$ cat src/rtl/dm_dump_arbiter.sv
// Arbitrates the single data-memory port between the MEM stage and a word dump
// engine that streams a programmed range of 32-bit words over valid/ready.
module dm_dump_arbiter #(
  parameter int ADDR_W     = 11,
  parameter int STARVE_MAX = 8
) (
  input  logic              clk,
  input  logic              rst,
  input  logic              cpu_req,
  input  logic              cpu_we,
  input  logic [ADDR_W-1:0] cpu_addr,
  input  logic [31:0]       cpu_wdata,
  output logic [31:0]       cpu_rdata,
  output logic              cpu_stall,
  input  logic              dump_start,
  input  logic [ADDR_W-1:0] dump_base,
  input  logic [8:0]        dump_words,
  output logic              dump_busy,
  output logic              dump_valid,
  input  logic              dump_ready,
  output logic [31:0]       dump_data,
  output logic [ADDR_W-1:0] dump_addr,
  output logic              dump_done,
  output logic              dm_en,
  output logic              dm_we,
  output logic [ADDR_W-1:0] dm_addr,
  output logic [31:0]       dm_wdata,
  input  logic [31:0]       dm_rdata
);

  localparam int CNT_W = $clog2(STARVE_MAX + 1);
  localparam logic [CNT_W-1:0]  STARVE_LIM = CNT_W'(STARVE_MAX);
  localparam logic [ADDR_W-1:0] WORD_STEP  = ADDR_W'(4);

  typedef enum logic [1:0] {
    IDLE = 2'd0,
    SCAN = 2'd1,
    HOLD = 2'd2
  } state_t;

  state_t            state;
  logic [ADDR_W-1:0] ptr;
  logic [9:0]        remain;
  logic [CNT_W-1:0]  starve_cnt;
  logic              cpu_wins;
  logic              dump_grant;

  // The CPU keeps the port in SCAN until it has used up its starvation budget.
  always_comb begin
    cpu_wins   = cpu_req && (starve_cnt < STARVE_LIM);
    dump_grant = (state == SCAN) && !cpu_wins;
  end

  // Memory port mux: the dump engine only drives it on its grant cycle.
  always_comb begin
    dm_wdata = cpu_wdata;
    if (dump_grant) begin
      dm_en   = 1'b1;
      dm_we   = 1'b0;
      dm_addr = ptr;
    end else begin
      dm_en   = cpu_req;
      dm_we   = cpu_we;
      dm_addr = cpu_addr;
    end
  end

  assign cpu_stall = cpu_req & dump_grant;
  assign cpu_rdata = dm_rdata;
  assign dump_busy = (state != IDLE);

  // Dump sequencer: range latch, read capture, output handshake.
  always_ff @(posedge clk or posedge rst) begin
    if (rst) begin
      state      <= IDLE;
      ptr        <= '0;
      remain     <= 10'd0;
      starve_cnt <= '0;
      dump_valid <= 1'b0;
      dump_data  <= 32'd0;
      dump_addr  <= '0;
      dump_done  <= 1'b0;
    end else begin
      dump_done <= 1'b0;
      case (state)
        IDLE: begin
          if (dump_start) begin
            ptr        <= {dump_base[ADDR_W-1:2], 2'b00};
            remain     <= (dump_words == 9'd0) ? 10'd512 : {1'b0, dump_words};
            starve_cnt <= '0;
            state      <= SCAN;
          end else begin
            state <= IDLE;
          end
        end
        SCAN: begin
          if (dump_grant) begin
            dump_data  <= dm_rdata;
            dump_addr  <= ptr;
            dump_valid <= 1'b1;
            starve_cnt <= '0;
            state      <= HOLD;
          end else begin
            starve_cnt <= starve_cnt + CNT_W'(1);
          end
        end
        HOLD: begin
          // dump_valid is always set in HOLD, so ready alone completes the handshake.
          if (dump_ready) begin
            dump_valid <= 1'b0;
            ptr        <= ptr + WORD_STEP;
            remain     <= remain - 10'd1;
            if (remain == 10'd1) begin
              state     <= IDLE;
              dump_done <= 1'b1;
            end else begin
              state <= SCAN;
            end
          end else begin
            state <= HOLD;
          end
        end
        default: begin
          state      <= IDLE;
          dump_valid <= 1'b0;
        end
      endcase
    end
  end

endmodule

$ cat config.mk
export PLATFORM = ihp-sg13g2
export DESIGN_NAME = dm_dump_arbiter
export DESIGN_NICKNAME = d
export VERILOG_FILES = /design/src/rtl/dm_dump_arbiter.sv
export SDC_FILE = /design/constraint.sdc
export NUM_CORES = 1
export LEC_CHECK = 0
export ABC_AREA = 1
export BUFFER_PORTS_ARGS = -buffer_cell sg13g2_buf_2
export CAP_MARGIN = 10
export CORE_UTILIZATION = 46
export CTS_CLUSTER_SIZE = 6
export DETAILED_ROUTE_END_ITERATION = 10
export GPL_TIMING_DRIVEN = 0
export PLACE_DENSITY_LB_ADDON = 0.2
export SYNTH_ARGS = -nofsm -noshare
export SYNTH_HDL_FRONTEND = slang
export SYNTH_SLANG_ARGS = --single-unit
$ cat constraint.sdc
create_clock -name clk -period 2.3 [get_ports clk]
set_input_delay 0.345 -clock clk [delete_from_list [all_inputs] [get_ports clk]]
set_output_delay 0.345 -clock clk [all_outputs]
set_load 0.05 [all_outputs]
---- After elaboration in Yosys (flattened, before gate mapping) ----
Cells that the tools add are included.
operators by class
  muxes and demuxes ....................... 24
  $add $sub $neg .......................... 3
  reduce and logical (&&, ||, !) cells .... 12
  order comparisons ....................... 1
  bitwise operators ....................... 2
  eq/ne operators ......................... 6
operator list
  cell                   number
  $mux 11                3
  $mux 10                3
  $pmux 11 s2            1
  $pmux 10 s2            1
  $add 11x3->11 const B  1
  $eq 10x1->1 const B    1
  $sub 10x1->10 const B  1
  $logic_not 9->1        1
  $mux 1                 9
  $mux 4                 2
  $pmux 4 s2             1
  $ne 2x2->1 const B     3
  $pmux 2 s3             1
  $reduce_and 3->1       2
  $reduce_bool 2->1      3
  $add 4x1->4 const B    1
  $lt 4x4->1 const B     1
  $mux 2                 2
  $reduce_and 2->1       2
  $pmux 1 s3             1
  $eq 2x1->1 const B     1
  $eq 2x2->1 const B     1
  $logic_and 1x1->1      2
  $logic_not 2->1        1
  3 further kinds        3
word-level totals
  output and inout port bits .............. 124
  register bits after elaboration ......... 72

---- Longest topological paths before layout ----
Gate-level depths: netlist of run 1.
  depth in word-level cells ............... 6
  depth in mapped cells ................... 10
  mapped depth without buffers ............ 10

---- Worst setup path after synthesis of run 1 ----
Ideal clock, no wire load.
  path kind ............................... input to output
  start point ............................. in cpu_req
  end point ............................... out dm_addr[2]
  arrival time ............................ 1.196 ns
  slack ................................... 0.759 ns
  stages .................................. 6
  data required time ...................... 1.955 ns
  buffers on the path ..................... 2
  cells stage by stage .................... nand2_1 > nand2_1 > buf_2 > inv_1 > buf_1 > o21ai_1
on the way
  cells in the longest elaborated chain, start to end .. 4
ends and longest elaborated chain
  item                line  text
  start: declaration  9     input logic cpu_req,
  $logic_and 1x1->1   50    cpu_wins = cpu_req && (starve_cnt < STARVE_LIM);
  $logic_not 1->1     51    dump_grant = (state == SCAN) && !cpu_wins;
  $logic_and 1x1->1   51
  $mux 11             57    if (dump_grant) begin
  end: declaration    26    output logic [ADDR_W-1:0] dm_addr,
No other way between the ends.

---- Worst setup path after layout of run 1 ----
  start point ............................. reg state[0]
  end point ............................... out dm_addr[10]
on the way
  cells in the longest elaborated chain, start to end .. 3
ends and longest elaborated chain
  item                      line  text
  start: declaration        41    state_t state;
  start signal: assignment  75    state <= IDLE;
  start signal: assignment  91    state <= SCAN;
  start signal: assignment  93    state <= IDLE;
  $eq 2x1->1                51
  $logic_and 1x1->1         51
  $mux 11                   57
No other way between the ends.

==> results of run 1 <==
[placed cells by master, fill, tap and decap left out]
cell and count:
nor2_1 23, nor4_1 4, inv_4 1, a21o_1 1, a22oi_1 6, nor3_1 5, buf_2 193, dfrbpq_1 68
nand4_1 2, inv_1 60, buf_8 17, buf_1 95, mux2_1 32, a21oi_2 1, o21ai_1 36, a21oi_1 20
or3_1 1, nand2b_1 6, nand3_1 6, tielo 2, inv_2 2, nand2_1 41, nor2_2 3, nor2b_1 7
and2_1 1, buf_4 2
[through the flow]
step / cells / setup slack, ps / util, % / power [W] / instance area, um2
global placement: 582 / 68.0 / 60.4 / 0.00482 / 7920
CTS: 635 / 199 / 65.2 / 0.00579 / 8550
floorplan: 394 / 559 / - / 0.00418 / 6210
finish: 635 / 229 / 65.2 / 0.00575 / 8550
detailed placement: 606 / 439 / 61.7 / 0.00490 / 8090
global route: 635 / 30.7 / 65.2 / 0.00603 / 8550
[final cells by class]
type                    instances  area [um2]
clock buffers                  17         392
tie cells                       2        14.5
inverters                      51         287
fillers                       671        4570
multi-input cells             195        1980
plain buffers                  78         599
repair buffers                212        1880
clock inverters                12        65.3
flip-flops and latches         68        3330
[per-layer routing]
layer   GRT usage (%)  up-vias  wire, um  share of wire [%]
Metal1              -     1735         -                  -
Metal2           23.4     1428      8810                 56
Metal3           13.8       32      6840                 43
Metal4         0.0203        0       207                1.3
Metal5              0        -         0                  0
[sequential cells by signal, indices dropped and copies added, names as in the netlist]
signal / flops
dump_done: 1
dump_data: 32
state: 2
dump_addr: 9
ptr: 9
starve_cnt: 4
dump_valid: 1
remain: 10
[worst reg2reg max path, delay by kind of cell, from the launching register on]
kind            cells  stage delay [ps]
simple gates        4              430
flops               1              190
compound gates      1              110
buf+inv             5              650
[power by group through the flow]
stage / logic [W] / registers [W] / clock network (W)
floorplan: 0.00102 / 0.00316 / 0
global placement: 0.00222 / 0.00260 / 0
detailed placement: 0.00229 / 0.00261 / 0
finish: 0.00228 / 0.00259 / 0.000876
global route: 0.00244 / 0.00264 / 0.000949
CTS: 0.00230 / 0.00260 / 0.000894
[cell families after synthesis]
kind of cell,Yosys count,synth area share (%)
buffers and inverters,129,14.3
and+or+nand+nor,99,12.9
DFF,68,53.7
AOI/OAI and AO/OA,64,9.67
muxes,32,9.35
other,1,0.117
[how the worst max path moves through the flow]
stage,startpoint,end,slack (ps),depth (start not counted)
floorplan,rst,dump_addr[10],560,1
global placement,rst,dump_data[31],70,2
detailed placement,cpu_req,dm_addr[10],440,11
CTS,state[0],dm_addr[10],200,11
global route,state[0],dm_addr[10],30,11
finish,state[0],dm_addr[10],230,11
==> results.cfg, run 1 <==
[run_status]
status = finished, violations left
failed_checks = max-fanout violations

[critical_path]
slowest_delay_ps = 200
critPathLaunchType = flip-flop
cp_max_fo = 8
worstPathRequired_ps = 1960
worst_setup_path_end_kind = output port
r2r_cells = 10
path_delay_family = buffers and inverters
crit_path_top_delay_cell = dfrbpq_1
crit_top_cell = buf_2
worstSetupPathType = reg -> out
path_buf_inv = 7
ff2ff_setup_slack_ps = 820
r2r-end = remain[3]
cp_cell_sequence = inv_1 > nor2_1 > nand2_1 > buf_2 > buf_1 > inv_1 > buf_2 > buf_1 > nand2_1 > o21ai_1 > buf_2
cp.arrival_ps = 1730
r2r-start = state[1]

[synth]
syn-cell-area_mm2 = 0.00621
synth_ff_type = dfrbpq_1
yosys-top-cells-count = buf_1, dfrbpq_1, inv_1
yosysMostFrequentCell = buf_1
seq_area_frac_synth_pct = 53.7
ys_warn_count = 1
synth_top_area_share_pct = 53.7
syn_inst = 393
ys_ff_latch = 68
synth_area_leaders = dfrbpq_1, mux2_1, buf_1
synth_cell_types = 26
synth_top_area_cell = dfrbpq_1
syn_avg_cell_area_um2 = 15.8

[global_routing]
grt_usage_pct = 9.02
grt_pass1_wl_um = 22700
grt_overflow = 0
first_global_vias = 3350
antenna_found_initial = 0
grt_max_degree = 17

[timing]
fin_crit_sh_pct = 90.0
max_freq_mhz = 483
worst_slew_pin_slew_ps = 247
skew_ps = 2.37
timing.hold.ws_ps = 188
drv_fanout = 1
finalSetupViolations = 0
period_minus_slack_ps = 2070
hold_violations = 0
drv_slew = 0
slew_headroom_pct = 90.1
tns_ps = 0
grt_setup_unrepaired = false

[routing]
first_iter_violations = 197
drtAntennaViolNets = 0
vias = 3195
firstDrtPassIters = 4
drc = 0
wl_um = 15900
avgRoutedWirePerCell_um = 25.0
vias_per_cell = 5.03

[hold_path]
hold_path.startpoint = dump_base[2]
min_to = ptr[2]
hold_class = in -> reg
worstHoldPathCells = 3

[place]
finalWeightedCongestion = 0.566
hpwl_um = 13400
port_buffers = 188

[power]
power_frac_clock_pct = 15.2
swShare_pct = 35.9
ir_drop_uv = 8560
intPower_w = 0.00369
p_switching_w = 0.00207
p_leak_nw = 345
power_frac_comb_pct = 39.7
seqPwrFrac_pct = 45.1
cellPowerDensity_mw_per_mm2 = 673

[clock_tree]
cts_resized = 0
path_clk_slew_ps = 30
htree_num_levels = 4
post-cts-setup-buffers = 0
cts_made_buffers = 17
cts.sinks = 68
cts-root-buf = buf_4
clock_path_buffers = 2
postCtsHoldBufs = 0
cts_tree = done
clk_latency_ps = 330

[floorplan]
die_w_um = 151
start_util_pct = 47.3
taps = 0
chipHeight_um = 151
core_mm2 = 0.0131
rows = 30
io_pins = 225
die_area_mm2 = 0.0228

[final_layout]
area_growth_pct = 37.8
drive_above_1_share_pct = 34.5
layout.nets = 726
antenna-diode-count = 0

[job]
drv_cap = 0
No activity file was read; power rests on OpenSTA's default activity.
==> inputs of run 2 (changes only) <==
CELL_PAD_IN_SITES_DETAIL_PLACEMENT = 1   (was default)
CELL_PAD_IN_SITES_GLOBAL_PLACEMENT = 2   (was default)
CORE_UTILIZATION = 26   (was 46)
==> results.cfg, run 2 (synthesis gave the netlist of run 1 again) <==
[critical_path]
worst_setup_path_end_kind = output port
cp_max_fo = 8
ff2ff_setup_slack_ps = 780
r2r-start = state[1]
worstSetupPathType = reg -> out
critPathLaunchType = flip-flop
worstPathRequired_ps = 1960
r2r_cells = 11
startpoint = state[0]
cp.arrival_ps = 1720
r2r-end = remain[4]

[routing]
route.metal4.wl_um = 90
drc = 0
wl_metal2_um = 9320
drtAntennaViolNets = 0
first_iter_violations = 121
firstDrtPassIters = 4
avgRoutedWirePerCell_um = 29.0
wl_um = 18500
routed-wl-metal3_um = 9060
vias = 3201
vias_per_cell = 5.03

[job]
drv_cap = 0

[clock_tree]
cts-root-buf = buf_8
htree_num_levels = 4
postCtsHoldBufs = 0
cts_tree = done
clock_path_buffers = 2
cts.sinks = 68
path_clk_slew_ps = 30
clk_latency_ps = 300
post-cts-setup-buffers = 0
cts_resized = 0
cts_made_buffers = 17

[run_status]
status = finished, violations left
failed_checks = max-fanout violations

[timing]
tns_ps = 0
max_freq_mhz = 483
hold_violations = 0
fin_crit_sh_pct = 89.9
worst_slew_pin_slew_ps = 260
grt_setup_unrepaired = false
drv_slew = 0
slew_headroom_pct = 89.6
drv_fanout = 1
finalSetupViolations = 0
period_minus_slack_ps = 2070
fin_ws_ps = 232
skew_ps = 12.3

[floorplan]
io_pins = 225
die_area_mm2 = 0.0359
taps = 0
die_w_um = 190
core_mm2 = 0.0233
chipHeight_um = 190
rows = 40
start_util_pct = 26.6

[place]
port_buffers = 188
placed_area_mm2 = 0.00810
finalWeightedCongestion = 0.596
hpwl_um = 15600
post-place-ws_ps = 377

[final_layout]
top_regs = dump_data x32, remain x10
multi_input_area_mm2 = 0.00198
final_cell_mix = buf_2, buf_1, dfrbpq_1
regArea_mm2 = 0.00333
final_common_cell = buf_2
utilization_pct = 38.3
top_register = dump_data
layout.nets = 727
drive_above_1_share_pct = 34.4
area_growth_pct = 43.6
fillers = 1710
antenna-diode-count = 0
design_area_mm2 = 0.00892
largest_reg_flops = 32

[power]
power_frac_comb_pct = 36.1
cellPowerDensity_mw_per_mm2 = 719
intPower_w = 0.00421
p_leak_nw = 902
ir_drop_uv = 8690
power_frac_clock_pct = 23.4
swShare_pct = 34.4
seqPwrFrac_pct = 40.5
p_switching_w = 0.00220

[global_routing]
grt_pass1_wl_um = 27300
antenna_found_initial = 0
grt_usage_pct = 6.91
first_global_vias = 3631
grt_max_degree = 17
grt_overflow = 0

[hold_path]
min_to = ptr[2]
worstHoldPathCells = 3
hold_class = in -> reg
hold_path.startpoint = dump_base[2]
run 2: changes by cell type in the layout (fill, tap and decap cells not counted):
cell | previous run | this run
buf_16 | 0 | 16
buf_4 | 2 | 1
buf_8 | 17 | 2
buf_1 | 95 | 96
run 2: metal layers:
layer   GRT usage (%)  vias up  part of all wire, %
Metal1              -     1733                    -
Metal2           16.0     1460                   50
Metal3           11.9        8                   49
Metal4         0.0994        0                 0.49
Metal5              0        -                    0
run 2: final cells by class:
cell class	count	area share, %
plain buffers	78	6.72
clock inverters	12	0.733
multi-input cells	195	22.2
flip-flops and latches	68	37.4
clock buffers	17	8.40
tie cells	2	0.163
inverters	51	3.22
repair buffers	213	21.2
run 2: stage by stage:
stage,std cells,hold slack (ps),power (W)
finish,636,226,0.00641
global route,636,201,0.00673
CTS,636,217,0.00649
detailed placement,607,284,0.00496
global placement,582,278,0.00490
floorplan,394,266,0.00418
run 2: power groups by stage:
stage	registers (W)	clock network (W)	logic, W
floorplan	0.00316	0	0.00102
global placement	0.00261	0	0.00229
detailed placement	0.00261	0	0.00235
CTS	0.00261	0.00153	0.00236
global route	0.00265	0.00158	0.00250
finish	0.00260	0.00150	0.00232
run 2: worst max-delay path, cell delays in order (launching register included):
cell and delay, ps:
dfrbpq_1 200, inv_1 60, nor2_1 90, nand2_1 60, buf_2 90, buf_1 160
inv_1 140, buf_2 120, buf_1 150, nand2_1 120, o21ai_1 70, buf_2 180
run 2: worst max path at each step:
stage | slack [ps] | depth (start not counted) | to
6_report | 230 | 11 | dm_addr[7]
5_1_grt | 3 | 11 | dm_addr[2]
4_1_cts | 170 | 11 | dm_addr[2]
3_5_place_dp | 380 | 11 | dm_addr[6]
3_3_place_gp | -60 | 2 | dump_done
2_1_floorplan | 560 | 1 | dump_addr[10]
==> inputs of run 3 (changes only) <==
==> constraint.sdc (replaced) <==
create_clock -name clk -period 2.3 [get_ports clk]
set_input_delay 0.46 -clock clk [delete_from_list [all_inputs] [get_ports clk]]
set_output_delay 0.46 -clock clk [all_outputs]
set_load 0.05 [all_outputs]
==> results.cfg, run 3 (synthesis gave the netlist of run 1 again) <==
[global_routing]
first_global_vias = 3631
grt_usage_pct = 6.91
antenna_found_initial = 0
grt_pass1_wl_um = 27300
grt_max_degree = 17
grt_overflow = 0

[critical_path]
r2r-start = state[1]
critPathLaunchType = flip-flop
crit_path_top_delay_cell = dfrbpq_1
cp_cell_sequence = inv_1 > nor2_1 > nand2_1 > buf_2 > buf_2 > inv_2 > buf_2 > buf_1 > nand2_1 > o21ai_1 > buf_2
cp.arrival_ps = 1600
path_buf_inv = 7
worst_setup_path_end_kind = output port
cp_max_fo = 8
worstPathRequired_ps = 1840
path_delay_family = buffers and inverters
slowest_delay_ps = 200
startpoint = state[0]
ff2ff_setup_slack_ps = 780
worstSetupPathType = reg -> out
crit_top_cell = buf_2

[timing]
max_freq_mhz = 486
finalSetupViolations = 0
fin_crit_sh_pct = 89.4
worst_slew_pin_slew_ps = 260
drv_slew = 0
hold_violations = 0
skew_ps = 12.3
period_minus_slack_ps = 2060
slew_headroom_pct = 89.6
grt_setup_unrepaired = false
tns_ps = 0
drv_fanout = 1

[power]
p_leak_nw = 901
ir_drop_uv = 8690
cellPowerDensity_mw_per_mm2 = 719

[final_layout]
regArea_mm2 = 0.00333
multi_input_area_mm2 = 0.00198
layout.nets = 727
drive_above_1_share_pct = 34.7
top_regs = dump_data x32, remain x10
design_area_mm2 = 0.00892
final_cell_mix = buf_2, buf_1, dfrbpq_1
final_common_cell = buf_2
top_register = dump_data
area_growth_pct = 43.7
largest_reg_flops = 32
fillers = 1710
antenna-diode-count = 0

[routing]
wl_um = 18500
vias = 3200
avgRoutedWirePerCell_um = 29.0
drc = 0
vias_per_cell = 5.03
first_iter_violations = 121
drtAntennaViolNets = 0
route.metal4.wl_um = 90
routed-wl-metal3_um = 9060
firstDrtPassIters = 4
wl_metal2_um = 9320

[run_status]
failed_checks = max-fanout violations
status = finished, violations left

[job]
drv_cap = 0

[place]
finalWeightedCongestion = 0.596
port_buffers = 188
hpwl_um = 15600
placed_area_mm2 = 0.00810

[clock_tree]
clock_path_buffers = 2
htree_num_levels = 4
cts.sinks = 68
path_clk_slew_ps = 30
cts_tree = done
cts-root-buf = buf_8
clk_latency_ps = 300
cts_made_buffers = 17

[hold_path]
hold_path.startpoint = starve_cnt[2]
hold_class = reg -> reg

[floorplan]
rows = 40
taps = 0
chipHeight_um = 190
start_util_pct = 26.6
io_pins = 225
die_area_mm2 = 0.0359
die_w_um = 190
core_mm2 = 0.0233
run 3: path summary, 6_finish.rpt:
path	cells after the start	end
worst min register to register	1	starve_cnt[2]
worst max register to register	11	remain[4]
worst max-delay path	11	dm_addr[7]
max in group asynchronous	5	dump_addr[8]
min in group asynchronous	4	dump_data[6]
worst min-delay path	1	starve_cnt[2]
run 3: cell type report:
| type | count | share of cell area (%) |
|---|---|---|
| flip-flops and latches | 68 | 37.3 |
| multi-input cells | 195 | 22.2 |
| repair buffers | 213 | 21.2 |
| clock buffers | 17 | 8.40 |
| plain buffers | 78 | 6.71 |
| inverters | 51 | 3.23 |
| clock inverters | 12 | 0.732 |
| tie cells | 2 | 0.163 |
run 3: metrics by stage:
stage	util, %	worst slack (ps)	hold WS [ps]	power, W	std cells
floorplan	-	444	266	0.00418	394
global placement	34.0	-177	278	0.00490	582
detailed placement	34.8	147	284	0.00496	607
CTS	38.3	58.4	291	0.00649	636
global route	38.3	36.5	284	0.00673	636
finish	38.3	244	284	0.00641	636
run 3: repair_timing:
item | 4_1_cts | 5_1_grt
hold buffers | 0 | 0
setup endpoints to repair | 0 | 8
gates resized for setup | 0 | 2
setup buffers | 0 | 0
run 3: metal layers:
layer | GRT usage (%) | share of wire, % | vias up
Metal1 | - | - | 1733
Metal2 | 16.0 | 50 | 1459
Metal3 | 11.9 | 49 | 8
Metal4 | 0.0994 | 0.49 | 0
Metal5 | 0 | 0 | -
run 3: power by group:
part / internal [W] / total (W) / switching (W)
Combinational: 0.000768 / 0.00232 / 0.00155
Clock: 0.00106 / 0.00150 / 0.000442
Sequential: 0.00239 / 0.00260 / 0.000212
Total: 0.00421 / 0.00641 / 0.00221
